<file path="config.mk">
export PLATFORM = asap7
export DESIGN_NAME = key_schedule
export DESIGN_NICKNAME = d
export VERILOG_FILES = /design/src/rtl/des_pkg.sv /design/src/rtl/key_schedule_pc2.sv /design/src/rtl/key_schedule.sv
export SDC_FILE = /design/constraint.sdc
export NUM_CORES = 1
export LEC_CHECK = 0
export BUFFER_PORTS_ARGS = -buffer_cell BUFx2_ASAP7_75t_R
export CAP_MARGIN = 0
export CORE_MARGIN = 1
export CORE_UTILIZATION = 26
export CORNER = TC
export CTS_CLUSTER_SIZE = 10
export DETAILED_ROUTE_END_ITERATION = 10
export SYNTH_ARGS = -nofsm -noshare
export SYNTH_HDL_FRONTEND = slang
export SYNTH_HIERARCHICAL = 1
export SYNTH_MINIMUM_KEEP_SIZE = 0
export SYNTH_SLANG_ARGS = --single-unit
</file>
<file path="constraint.sdc">
# times in ps, capacitances in fF
create_clock -name clk -period 610 [get_ports clk]
set_clock_uncertainty 10 [all_clocks]
set_input_delay 183 -clock clk [delete_from_list [all_inputs] [get_ports clk]]
set_output_delay 183 -clock clk [all_outputs]
set_load 1 [all_outputs]
</file>
<file path="src/rtl/des_pkg.sv">
// rtl/des_pkg.sv - shared DES key-schedule constants, state encoding and rotate helpers
package des_pkg;

    typedef logic [28:1] half_t;

    typedef enum logic {
        IDLE,
        RUN
    } state_t;

    // Rotation amount for rounds 1..16, stored at index round-1
    localparam logic [1:0] SHIFT [16] = '{
        2'd1, 2'd1, 2'd2, 2'd2, 2'd2, 2'd2, 2'd2, 2'd2,
        2'd1, 2'd2, 2'd2, 2'd2, 2'd2, 2'd2, 2'd2, 2'd1
    };

    // Source bit in CD[1..56] for subkey bits 1..48, stored at index j-1
    localparam logic [5:0] PC2_IDX [48] = '{
        6'd14, 6'd17, 6'd11, 6'd24, 6'd1,  6'd5,  6'd3,  6'd28,
        6'd15, 6'd6,  6'd21, 6'd10, 6'd23, 6'd19, 6'd12, 6'd4,
        6'd26, 6'd8,  6'd16, 6'd7,  6'd27, 6'd20, 6'd13, 6'd2,
        6'd41, 6'd52, 6'd31, 6'd37, 6'd47, 6'd55, 6'd30, 6'd40,
        6'd51, 6'd45, 6'd33, 6'd48, 6'd44, 6'd49, 6'd39, 6'd56,
        6'd34, 6'd53, 6'd46, 6'd42, 6'd50, 6'd36, 6'd29, 6'd32
    };

    // Left rotation in DES numbering moves bit i+1 into bit i
    function automatic half_t rotl(input half_t x, input logic [1:0] n);
        return (n == 2'd2) ? {x[2:1], x[28:3]} : {x[1], x[28:2]};
    endfunction

    function automatic half_t rotr(input half_t x, input logic [1:0] n);
        return (n == 2'd2) ? {x[26:1], x[28:27]} : {x[27:1], x[28]};
    endfunction

endpackage

</file>
<file path="src/rtl/key_schedule_pc2.sv">
// rtl/key_schedule_pc2.sv - PC-2 selection of 48 subkey bits from the 56-bit C/D pair
module pc2
    import des_pkg::*;
(
    input  logic [28:1] c,
    input  logic [28:1] d,
    output logic [48:1] k
);

    logic [56:1] cd;

    assign cd = {d, c};

    for (genvar j = 1; j <= 48; j++) begin : g_sel
        assign k[j] = cd[PC2_IDX[j-1]];
    end

endmodule

</file>
<file path="src/rtl/key_schedule.sv">
// rtl/key_schedule.sv - serial DES round-subkey generator, encrypt or decrypt order
module key_schedule
    import des_pkg::*;
(
    input  logic        clk,
    input  logic        rst,
    input  logic        start,
    input  logic        decrypt,
    input  logic [28:0] cbits,
    input  logic [28:0] dbits,
    output logic        busy,
    output logic [48:0] subkey,
    output logic        subkey_valid,
    input  logic        subkey_ready,
    output logic [3:0]  round,
    output logic        done
);

    state_t      state, state_next;
    half_t       c_reg, d_reg, c_next, d_next;
    logic [3:0]  count, count_next;
    logic        mode, mode_next;
    logic        done_next;
    logic [48:1] key;
    logic        unused_bits;

    assign unused_bits = ^{cbits[0], dbits[0]};

    always_comb begin
        state_next = state;
        c_next     = c_reg;
        d_next     = d_reg;
        count_next = count;
        mode_next  = mode;
        done_next  = 1'b0;
        case (state)
            IDLE: begin
                if (start) begin
                    state_next = RUN;
                    count_next = 4'd0;
                    mode_next  = decrypt;
                    // C0/D0 already equal C16/D16, so decrypt starts unrotated
                    if (decrypt) begin
                        c_next = cbits[28:1];
                        d_next = dbits[28:1];
                    end else begin
                        c_next = rotl(cbits[28:1], SHIFT[0]);
                        d_next = rotl(dbits[28:1], SHIFT[0]);
                    end
                end
            end
            RUN: begin
                if (subkey_ready) begin
                    count_next = count + 4'd1;
                    if (mode) begin
                        c_next = rotr(c_reg, SHIFT[4'd15 - count]);
                        d_next = rotr(d_reg, SHIFT[4'd15 - count]);
                    end else begin
                        c_next = rotl(c_reg, SHIFT[count + 4'd1]);
                        d_next = rotl(d_reg, SHIFT[count + 4'd1]);
                    end
                    if (count == 4'd15) begin
                        state_next = IDLE;
                        done_next  = 1'b1;
                    end
                end
            end
            default: state_next = IDLE;
        endcase
    end

    always_ff @(posedge clk) begin
        if (rst) begin
            state <= IDLE;
            c_reg <= '0;
            d_reg <= '0;
            count <= 4'd0;
            mode  <= 1'b0;
            done  <= 1'b0;
        end else begin
            state <= state_next;
            c_reg <= c_next;
            d_reg <= d_next;
            count <= count_next;
            mode  <= mode_next;
            done  <= done_next;
        end
    end

    pc2 u_pc2 (
        .c (c_reg),
        .d (d_reg),
        .k (key)
    );

    assign busy         = (state == RUN);
    assign subkey_valid = (state == RUN);
    assign subkey       = {key, 1'b0};
    assign round        = mode ? (4'd15 - count) : count;

endmodule

</file>
Word-level counts from Yosys, hierarchy flattened:

Memories as Yosys holds them, arrays and structs flattened.
Cells that the tools add are included.

* add/sub/neg operators: 2
* magnitude comparators: 2
* equality and inequality tests: 5
* muxes and demuxes: 27
* bitwise gates (word level): 4
* reduce and logical (&&, ||, !) cells: 3

Operator list (number)
* 28-bit two-way mux: 12
* 28-bit one-hot mux with 2 select lines: 2
* 4-bit two-way mux: 3
* 5-bit greater-or-equal comparator, second input constant: 2
* 4-bit inverter with 5-bit output: 2
* 2-bit two-way mux: 4
* 4-bit one-hot mux with 2 select lines: 1
* 4-bit by 1-bit adder with 4-bit output, second input constant: 1
* 2-bit == test, second input constant: 2
* 4-bit == test, second input constant: 1
* 1-bit two-way mux: 4
* 2-bit inequality test, second input constant: 2
* 2-bit AND reduction: 2
* 4-bit subtractor, first input constant: 1
* 3-bit OR reduction: 1
* 1-bit inverter: 2
* 1-bit one-hot mux with 2 select lines: 1

* register bits after elaboration: 63
* bits in read-only memories: 64
* input bits: 63
* output and inout port bits: 56
* word-level logic and storage cells: 51
* memories: 2

Memories
* (name not given): depth 16, width 2, read ports 1, clocked after memory_dff 0, write ports 0, RTL line key_schedule.sv:60 `d_next = rotl(d_reg, SHIFT[count + 4'd1]);`
* (name not given): depth 16, width 2, read ports 1, clocked after memory_dff 0, write ports 0, RTL line key_schedule.sv:57 `d_next = rotr(d_reg, SHIFT[4'd15 - count]);`

Longest topological paths before layout:

Gate-level depths: netlist (run 1).

* depth in word-level cells: 10
* mapped depth: 7
* gate-level depth less buffers: 4

Cells and area by module:

The synthesis (run 1) kept the hierarchy.

Modules (own cells, without submodules)
* key_schedule: instances 1, cells an instance 828, area each 100.704 sq um
* pc2: instances 1, cells an instance 48, area each 3.499 sq um

Worst setup path after synthesis (run 1):

OpenSTA, ideal clock, no wires.

* path kind: reg-to-output
* from: reg mode
* to: out round[0]
* arrival time: 189.8 ps
* path slack: 227.2 ps
* stages on the path, launching flop included: 5
* path buffers: 3
* path through: DFFHQNx1 BUFx2 BUFx2 BUFx2 XOR2x2

* word-level cells in the longest chain between the ends: 1

Ends and longest elaborated chain
* from (decl): RTL line key_schedule.sv:22 `logic mode, mode_next;`
* from (signal assigned): RTL line key_schedule.sv:85 `mode <= mode_next;`
* 4-bit two-way mux: RTL line key_schedule.sv:99 `assign round = mode ? (4'd15 - count) : count;`
* to (decl): RTL line key_schedule.sv:15 `output logic [3:0] round,`

Every way passes these cells.

Worst setup path in the final report (run 1):

* from: reg state, in the netlist busy
* to: out subkey_valid

RTL lines
* from (decl): RTL line key_schedule.sv:19 `state_t state, state_next;`
* from (signal assigned): RTL line key_schedule.sv:81 `state <= state_next;`
* to (decl): RTL line key_schedule.sv:13 `output logic subkey_valid,`

No word-level cell between the ends.

==> impl.org, run 1 <==
** Place
- Prior to clock tree synthesis, the placed netlist has a worst setup slack of about 170 ps.
- The congestion estimate from routability-driven global placement came to ~0.55.
- The wire-length estimate of the detail-placed layout is about 1900 microns.
- Number of buffers added on ports :: 115

** Finish
- After the last flow step, the layout net total stands at ~900.
- Of the cells placed in the final design, the portion with a size suffix greater than 1 is 0.462.
- ANT cells :: 0
- Storage element area :: between 15 and 20 sq um
- The multi-input combinational cells in the finished layout cover a total of 71.2 sq um.
- The area growth from synthesis to layout is 3.95%.
- Number of fillers in the final layout :: ~1900

** Setup path
- STA classifies the critical path endpoint as a primary output.
- In this run the worst path has a maximum fanout of 24.
- At the worst endpoint, the required time is 417 ps.
- The critical path is of the register to primary output type.
- Launching element type of the critical path :: register
- Data on the critical path arrives at its endpoint at between 200 and 300 ps.

** Timing
- Setup Total Neg Slack :: 0 ps
- Worst relative slew slack :: 0.181
- Unrepaired setup endpoints after global routing :: no
- Number of pins exceeding their max-slew limit in the final report :: 0
- For the pin with the worst max-slew slack, the measured transition is around 260 ps.
- Setup violations remaining at the end of the flow were counted as 0.
- Post-route clock period utilization :: 0.790
- The smallest clock period supported by the final layout is computed as around 480 ps.
- Timing would allow up to around 2100 MHz.
- Final hold violations :: 0
- Worst path setup slack after routing :: approximately 130 ps

** Clocking
- TritonCTS Buffers :: 9
- Hold Buf Count CTS :: 0
- The clock reaches the later pin of the worst-skew pair after ~64 ps.
- Clock-pin slew was measured on the worst setup and hold paths at 23 ps.
- PostCTS Resize Cnt :: 0
- The root buffer cell chosen for the clock tree is BUFx4_ASAP7_75t_R.
- Number of clock sinks :: 63
- Once the clock tree was built, the setup fixing pass inserted 0 buffers.
- No sink is reached through more buffers than the 2 on the longest clock path.
- TritonCTS built the clock tree.
- The H-tree generated during clock tree synthesis spans 3 levels.

** Routing
- Post-route antenna net violation count :: 0
- Via count normalized by instance count :: around 8.5
- For this block, the routed nets add up to 2900 microns of wire.
- After detailed routing, the number of remaining DRC violations is 0.
- Wire length per cell :: 2.87 microns
- Number of iterations in the first detailed-routing pass :: 4
- In this run, the number of DRC markers left after iteration 0 of detailed routing was around 250.
- Via count :: between 8000 and 9000

** Die
- Horiz. Die Dim :: around 22 microns
- Count of boundary I/O pins :: about 120
- For this configuration, the core starts out at a cell density of 0.265.
- Measured along the y axis, the die boundary spans approximately 22 microns.
- Row count :: 73
- Full die area :: slightly below 500 sq um
- CORE AREA :: about 400 sq um

** Min path
- In this run the worst hold path is classified as register to register.

** Power and ir drop
- Total power of the final layout :: 0.434 mW
- For this design the ratio of total power to cell area is 4000 nW/um^2.
- Summed over all cells, the static leakage comes to between 80 and 90 nW.
- Worst supply voltage drop on vdd :: 1070 uV

** Global routing
- In the global route stage, overall resource usage came out at 0.0714.
- The first global-routing pass estimated 4430 microns of wire.
- Vias in the first global route :: 7899
- Largest net degree at the start of global routing :: 111
- Global routing finished with a remaining overflow of 0.

** Yosys
- For this run, the number of Yosys warnings is 33.
- Count of different cell masters after synthesis :: 30
- After technology mapping, the gate count stands at about 900.
- The synthesized design spends more area on one cell type than any other, namely DFFHQNx1_ASAP7_75t_R.
- Share of the yosys chip area belonging to registers :: 0.176
- By area the synthesized netlist is led by DFFHQNx1_ASAP7_75t_R 18%, AO211x2_ASAP7_75t_R 13%, BUFx2_ASAP7_75t_R 10%, AND2x2_ASAP7_75t_R 9.2%, OA211x2_ASAP7_75t_R 7.1%.
- A synthesized cell averages approximately 0.12 sq um.
- Mapped Nets :: roughly 940
- The share of synthesized area in the top cell type comes to 0.176.
- In this run the cell area of the synthesized design comes to between 100 and 150 sq um.
- Flop and latch count out of synthesis :: 63

** Run status
- Status :: finished, final reports clean

** Flow run
- Count of max-cap constraint violations :: 0
==> synthesized netlist by cell type (all sizes together) <==
cell type,n
OR2,5
AND2,110
AO32,48
DFFHQN,63
OR5,1
INV,66
OA21,8
NOR2,1
OA221,3
OA22,3
AO22,49
AO221,2
AO211,56
AOI21,55
AO21,57
TIELO,1
OR3,4
XOR2,4
NOR3,1
BUF,154
AOI221,3
AND4,2
OAI21,51
NAND2,11
AOI211,3
OA211,63
OR4,51
NAND3,1
==> where the power goes <==
part / internal [mW] / leakage [nW] / switching [mW] / total (mW)
clock network: 0.0437 / 1.94 / 0.0490 / 0.0927
logic: 0.0935 / 66.6 / 0.0933 / 0.187
registers: 0.139 / 14.3 / 0.0154 / 0.154
==> area by class of cell <==
cell class,instances,area share
multi-input cells,592,0.657
flip-flops and latches,63,0.170
repair buffers,127,0.0910
well taps,146,0.0393
inverters,66,0.0271
clock buffers,14,0.0139
clock inverters,2,0.00135
tie cells,1,0.000404
==> per-layer routing <==
metal  GRT usage  part of all wire  wire, microns
M2         0.171              0.39           1130
M3         0.132              0.45           1300
M4        0.0272              0.12            361
M5        0.0171             0.033             95
M6       0.00207            0.0028              8
M7      0.000116                 0              0
==> final timing paths <==
path                  start      endpoint  slack, ps  cells past startpoint
setup / recovery       busy  subkey_valid        128                      2
hold / removal    c_reg[27]     c_reg[27]         66                      2
setup reg to reg       mode     c_reg[17]        145                      4
hold reg to reg   c_reg[27]     c_reg[27]         66                      2
==> per-stage QoR <==
step / instance area, sq um / hold slack [ps] / cells / util
after CTS: 108 / 65.3 / 1011 / 0.275
final: 108 / 66.1 / 1011 / 0.275
after global routing: 108 / 68.3 / 1011 / 0.275
after detailed placement: 107 / 64.5 / 995 / 0.271
after floorplan: 104 / 57.7 / 876 / -
after global placement: 107 / 61.7 / 995 / 0.271
==> critical path: stages, from the launching register on <==
cell and delay [ps]:
DFFHQNx1_ASAP7_75t_R 102, INVx2_ASAP7_75t_R 71, BUFx2_ASAP7_75t_R 43
==> layout by cell type, fill, tap and decap left out, types with 48 or more instances in the layout <==
cell type             Yosys  final
AND2x2_ASAP7_75t_R      110    110
AO211x2_ASAP7_75t_R      56     56
AO21x1_ASAP7_75t_R       57     57
AO22x1_ASAP7_75t_R       49     49
AO32x1_ASAP7_75t_R       48     48
AOI21x1_ASAP7_75t_R      55     55
BUFx2_ASAP7_75t_R       144    116
DFFHQNx1_ASAP7_75t_R     63     62
INVx1_ASAP7_75t_R        66     63
OA211x2_ASAP7_75t_R      63     63
OAI21x1_ASAP7_75t_R      51     51
OR4x1_ASAP7_75t_R        51     51
==> kinds of logic (layout without fill, tap and decap cells) <==
kind of cell | count (synthesis) | in the layout | share of synthesized area
flops | 63 | 63 | 0.176
compound gates | 401 | 401 | 0.510
buf+inv | 220 | 209 | 0.140
xor+xnor | 4 | 4 | 0.00616
simple gates | 187 | 187 | 0.167
other cells | 1 | 1 | 0.000420
Power figures use the tool's default switching activity.
==> run 2, diff against run 1 <==
clock period = 470 ps   (was 610 ps; I/O delays follow)
==> impl.org, run 2 (synthesized netlist as in run 1, its figures left out) <==
** Run status
- The flow ran to the end, and the final reports show no timing, DRC or antenna violations.

** Finish
- Final std cells w/o fill :: 1019 (+0.79%)
- The area occupied by registers is 18.4 sq um (unchanged).
- Post-layout net count :: 931 (+0.87%)
- In the layout the commonest cells are 115 x BUFx2_ASAP7_75t_R, 110 x AND2x2_ASAP7_75t_R, 63 x INVx1_ASAP7_75t_R, 63 x OA211x2_ASAP7_75t_R, 62 x DFFHQNx1_ASAP7_75t_R.
- Fraction of final layout cells with drive strength greater than 1 :: 0.467 (+0.00493)
- Leaving out fill and tap cells, the most frequent cell in the layout is BUFx2_ASAP7_75t_R.
- ANT cells :: 0 (unchanged)
- The number of filler cells placed in the layout was 1843 (-0.49%).
- Layout overhead on the synthesized area :: 5.02%
- Footprint of the multi-input gates :: 71.2 sq um (unchanged)

** Die
- Horiz. Die Dim :: 22.0 microns (unchanged)
- Full die area :: 485 sq um (unchanged)
- The number of cell rows came to 73 (unchanged).
- The total I/O pin count is 119 (unchanged).
- CORE AREA :: 394 sq um (unchanged)
- Initial cell density of the core :: 0.265 (unchanged)
- Y dimension of the die :: 22.0 microns (unchanged)

** Routing
- The remaining routing DRC violations is 0 (unchanged).
- Total Routed Length :: 2900 microns (+0.14%)
- Wire length per cell :: 2.85 microns (-0.65%)
- The remaining number of nets flagged by the antenna check after routing is 0 (unchanged).
- Via count normalized by instance count :: 8.51 (-0.41%)
- Via count :: 8676 (+0.38%)
- The detailed-router iteration count before antenna repair is 4 (unchanged).
- The DRC violation total after the first TritonRoute iteration is 248 (+0.81%).

** Setup path
- Crit end category :: primary output
- Data arrival at the endpoint of the critical path :: 230 ps (-59 ps)
- The worst setup slack for register-to-register paths was 89 ps (-56 ps).
- In this run the worst setup path begins at busy.
- Launching element type of the critical path :: register
- Critical-path maximum fanout :: 11 (-54%)
- The required arrival time at the worst endpoint is 319 ps (-98 ps).
- The critical path is of the register to primary output type.
- The depth of the most critical reg-to-reg path came to 5 (+1).
- Reg-to-reg startpoint :: count[3]
- Capture point of the worst reg-to-reg path :: c_reg[7]

** Clocking
- The clock edge transition at the registers on the reported setup and hold paths came to 24 ps (about the same).
- CTS tree :: built
- Largest buffer count on any clock path :: 2 (unchanged)
- PostCTS Resize Cnt :: 0 (unchanged)
- Later-pin clock latency in the skew report :: 65 ps (about the same)
- The root buffer cell chosen for the clock tree is BUFx4_ASAP7_75t_R.
- Number of buffers inserted to repair setup after CTS :: 0 (unchanged)
- Number of clock sinks :: 63 (unchanged)
- TritonCTS Buffers :: 9 (unchanged)
- The deepest level of the CTS H-tree came to 3 (unchanged).
- Hold Buf Count CTS :: 0 (unchanged)

** Timing
- The count of final hold-check violations was 0 (unchanged).
- Min Clock Period, post-route :: ~380 ps
- Actual transition at the worst max-transition pin :: 161 ps (-101 ps)
- Post-route clock period utilization :: 0.811
- The remaining max-slew budget at the tightest pin came to 0.496 (+0.315).
- Derived from the worst setup path, the maximum achievable clock frequency is between 2000 and 3000 MHz.
- Setup Total Neg Slack :: 0 ps (unchanged)
- Number of pins exceeding their max-slew limit in the final report :: 0 (unchanged)
- The setup violation total in the final timing report came to 0 (unchanged).
- Unrepaired setup endpoints after global routing :: no

** Min path
- Hold Path Cell Cnt :: 2 (unchanged)
- Worst Hold Endpoint :: c_reg[27]
- Hold Startpoint :: c_reg[27]
- In this run the worst hold path is classified as register to register.

** Global routing
- The total global-route track usage was 0.0706 (-0.000828).
- The maximum number of pins on one net before global-route repair is 110 (-0.90%).
- Total gr overflow :: 0 (unchanged)
- The number of global-route vias before repair was 7706 (-2.4%).
- Global-route wire length before repair :: 4380 microns (-1.1%)

** Place
- The number of buffers added on ports is 115 (unchanged).
- Final weighted congestion in routability-driven placement :: 0.568 (+2.4%)
- The instance count after placement with tap cells included was 1003 (+0.80%).
- The half-perimeter wire length after detailed placement came to 1930 microns (+3.0%).

** Flow run
- The number of max-cap violations came to 0 (unchanged).

** Power and ir drop
- Leak Pwr :: 85.0 nW (+2.6%)
- The power density over the cells is 5200 nW/um^2 (+30%).
- Worst supply voltage drop on vdd :: 1520 uV (+42%)
## run 2: changes by cell type in the layout (fill, tap and decap cells not counted)
cell,change
BUFx3_ASAP7_75t_R,+4
BUFx10_ASAP7_75t_R,+3
BUFx4f_ASAP7_75t_R,-2
BUFx6f_ASAP7_75t_R,+2
BUFx2_ASAP7_75t_R,-1
INVx3_ASAP7_75t_R,+1
INVx5_ASAP7_75t_R,+1
## run 2: through the flow
stage | utilization | setup WS [ps] | total power [mW] | cell area [sq um] | hold slack, ps
2_1_floorplan | - | 129 | 0.413 | 104 | 57.7
3_3_place_gp | 0.274 | 87.0 | 0.449 | 108 | 61.9
3_5_place_dp | 0.274 | 84.7 | 0.449 | 108 | 62.4
4_1_cts | 0.278 | 80.2 | 0.571 | 109 | 63.1
5_1_grt | 0.278 | 70.6 | 0.589 | 109 | 67.3
6_report | 0.278 | 88.7 | 0.569 | 109 | 63.1
## run 2: worst max-delay path by stage
stage,end
finish,busy
detailed placement,d_reg[7]
CTS,busy
global route,subkey_valid
global placement,d_reg[15]
floorplan,round[0]
## run 2: metal layers
layer / vias to the layer above / global-route usage / wire [microns]
M7: - / 0 / 0
M2: 4763 / 0.169 / 1120
M4: 93 / 0.0279 / 352
M5: 0 / 0.0187 / 113
M1: 3195 / - / -
M6: 0 / 0 / 0
M3: 625 / 0.130 / 1310
## run 2: power breakdown
group | switching, mW | internal, mW
clock network | 0.0678 | 0.0581
registers | 0.0173 | 0.180
logic | 0.124 | 0.122
total | 0.209 | 0.360
## run 2: area by class of cell
| class | instances | share of cell area |
|---|---|---|
| clock buffer | 12 | 0.0128 |
| clock inverter | 4 | 0.00293 |
| inverter | 66 | 0.0268 |
| multi-input combinational | 592 | 0.650 |
| sequential | 63 | 0.168 |
| tap | 146 | 0.0389 |
| tie | 1 | 0.000400 |
| timing repair buffer | 135 | 0.0997 |
## run 2: critical path, stage by stage (launching register included)
cell and delay [ps]:
DFFHQNx1_ASAP7_75t_R 101, INVx2_ASAP7_75t_R 34, BUFx2_ASAP7_75t_R 30
==> run 3, diff against run 2 <==
clock period = 320 ps   (was 470 ps; I/O delays follow)
==> impl.org, run 3 (synthesized netlist as in run 1, its figures left out) <==
** Finish
- ANT cells :: 0 (unchanged)
- Final non-filler cell area :: 114 sq um (+4.3%)
- The area growth from synthesis to layout is 9.50%.
- The library cell used most frequently in the layout, excluding fill and tap cells, is AND2x2_ASAP7_75t_R.
- The layout net count came to 963 (+3.4%).
- Core utilization of the finished layout :: 0.290 (+0.0118)
- The fraction of final layout cells sized beyond drive strength 1 came to 0.487 (+0.0199).
- Top library cells by usage in the layout, fill and taps aside :: 110 x AND2x2_ASAP7_75t_R, 109 x BUFx2_ASAP7_75t_R, 63 x INVx1_ASAP7_75t_R, 63 x OA211x2_ASAP7_75t_R, 62 x DFFHQNx1_ASAP7_75t_R

** Die
- The floorplan core area came to 394 sq um (unchanged).
- Horiz. Die Dim :: 22.0 microns (unchanged)
- Full die area :: 485 sq um (unchanged)
- The number of cell rows is 73 (unchanged).
- The initial cell density of the core came to 0.265 (unchanged).
- Y dimension of the die :: 22.0 microns (unchanged)
- Count of boundary I/O pins :: 119 (unchanged)

** Clocking
- Largest buffer count on any clock path :: 2 (unchanged)
- Later-pin clock latency in the skew report :: 66 ps (about the same)
- The clock net sink count was 63 (unchanged).
- Clock tree synthesis selected as its root buffer the cell BUFx4_ASAP7_75t_R.
- Level count of the clock H-tree :: 3 (unchanged)
- The total CTS buffers was 9 (unchanged).
- CTS tree :: built
- Hold Buf Count CTS :: 0 (unchanged)
- The clock edge transition at the registers on the reported setup and hold paths came to 27 ps (+2 ps).

** Power and ir drop
- The portion of total power attributed to the clock network is 0.234 (+0.013).
- The internal power contribution came to 0.550 mW (+53%).
- PD cells :: 7620 nW/um^2 (+47%)
- Switching power :: 0.319 mW (+53%)
- Worst supply voltage drop on vdd :: 2600 uV (+71%)
- The combinational cell fraction of total power is 0.435 (+0.002).
- The proportion of total power due to net switching came to 0.367 (about the same).
- Leak Pwr :: 94.4 nW (+11%)
- The sequential share of power came to 0.331 (-0.015).

** Flow run
- The number of max-cap violations was 0 (unchanged).

** Routing
- The routed via count divided by cell count is 8.36 (-1.8%).
- The routed wire length came to 2980 microns (+2.5%).
- The DRC violation total after the first TritonRoute iteration is 223 (-10%).
- DRC violation count after routing :: 0 (unchanged)
- The total via count in the routed design is 8787 (+1.3%).
- The detailed-router iteration count before antenna repair is 4 (unchanged).
- Wire length per cell :: 2.83 microns (-0.61%)
- The remaining number of nets flagged by the antenna check after routing came to 0 (unchanged).

** Global routing
- The maximum number of pins on one net before global-route repair was 107 (-2.7%).
- The total grt overflow is 0 (unchanged).
- M4 demand-to-capacity share in global routing :: 0.0349 (+0.00706)
- The M3 layer usage reported by global route was 0.136 (+0.00592).
- Global-route wire length before repair :: 4420 microns (+0.91%)
- Vias in the first global route :: 7787 (+1.1%)
- Busiest metal layer after global routing :: M2
- The routing usage on M2 is 0.163 (-0.00595).
- The total global-route track usage came to 0.0718 (+0.00120).

** Timing
- Derived from the worst setup path, the maximum achievable clock frequency is 3150 MHz.
- Setup repair after global routing could not meet its margin everywhere.
- The smallest clock period supported by the final layout is computed as 317 ps.
- The remaining max-slew budget at the tightest pin is 0.656 (+0.160).
- The transition time at the pin with the least slew margin is 110 ps (-51.3 ps).
- Final setup vio count :: 0 (unchanged)
- In the finished design, the share of the clock period the worst path needs comes to 0.992.
- The count of final hold-check violations was 0 (unchanged).
- Number of pins exceeding their max-slew limit in the final report :: 0 (unchanged)

** Setup path
- The data arrival time of the critical path came to 370 ps (+139 ps).
- The startpoint identified for the worst register-to-register timing path is mode.
- Crit end category :: register
- Slack of the worst reg-to-reg path :: 3 ps (-86 ps)
- Launching element type of the critical path :: register
- The largest incremental delay on the critical path is 85 ps (-16 ps).
- Critical-path maximum fanout :: 69 (+58)
- Among all stages on the critical path, the largest delay is contributed by DFFHQNx3_ASAP7_75t_R.
- The worst setup path is of the register to register kind.
- The required arrival time at the worst endpoint was 372 ps (+53 ps).
- CP startpoint :: mode
- Traced cell by cell, the critical path runs through BUFx3 -> BUFx24 -> OR4x1 -> OA211x2 -> OA221x2.

** Place
- The number of buffers added on ports came to 115 (unchanged).
- DP HPWL :: 2080 microns (+8.0%)
- The placer's final routability congestion estimate came to 0.558 (-1.8%).
- Cell Area, Placed :: 111 sq um (+3.1%)

** Min path
- The tightest min-delay check is of the input port to register type.
- Hold Startpoint :: start

** Run status
- The run finished with clean final reports.
## run 3: worst paths after layout
path               end  depth (start not counted)
max          d_reg[26]                          5
min               busy                          3
max reg2reg  d_reg[26]                          5
min reg2reg  c_reg[27]                          2
## run 3: power by group through the flow
stage	sequential (mW)	clock, mW	combinational [mW]
final	0.288	0.203	0.379
after CTS	0.288	0.204	0.375
after global routing	0.290	0.211	0.397
after detailed placement	0.298	0	0.372
after floorplan	0.294	0	0.313
after global placement	0.298	0	0.371
## run 3: repair_timing
| item | 4_1_cts | 5_1_grt |
|---|---|---|
| setup buffers | 5 | 1 |
| endpoints found under the setup margin | 6 | 37 |
| gates cloned | 0 | 1 |
| resized for setup | 0 | 15 |
| pin swaps | 1 | 3 |
## run 3: per-stage QoR
stage / total power, mW / setup TNS (ps) / worst slack (ps) / hold slack (ps) / std cells
global route: 0.897 / -9.70 / -3.25 / 54.8 / 1051
CTS: 0.867 / 0 / 0.275 / 54.5 / 1049
global placement: 0.669 / 0 / 17.9 / 61.0 / 1028
finish: 0.869 / 0 / 2.70 / 58.1 / 1051
detailed placement: 0.670 / 0 / 15.9 / 60.9 / 1028
floorplan: 0.606 / 0 / 24.2 / 57.7 / 876
## run 3: metal layers
layer  vias up  wire length [microns]  share of wire
M7           -                      0              0
M6           0                      0              0
M5           2                     98          0.033
M4          84                    414           0.14
M3         644                   1360           0.46
M2        4798                   1110           0.37
M1        3259                      -              -
## run 3: cell type report
cell class                 instances  area [sq um]
clock inverter                     5         0.452
fill                            1854           280
tie                                1        0.0437
clock buffer                      11          1.47
sequential                        63          18.4
tap                              146          4.26
inverter                          66          2.93
multi-input combinational        592          71.2
timing repair buffer             167          15.4
## run 3: worst max-delay path, delay by kind of cell (launching register included)
kind            cells  cell delay [ps]
buf+inv             2               63
compound gates      2               77
simple gates        1               50
flops               1               85
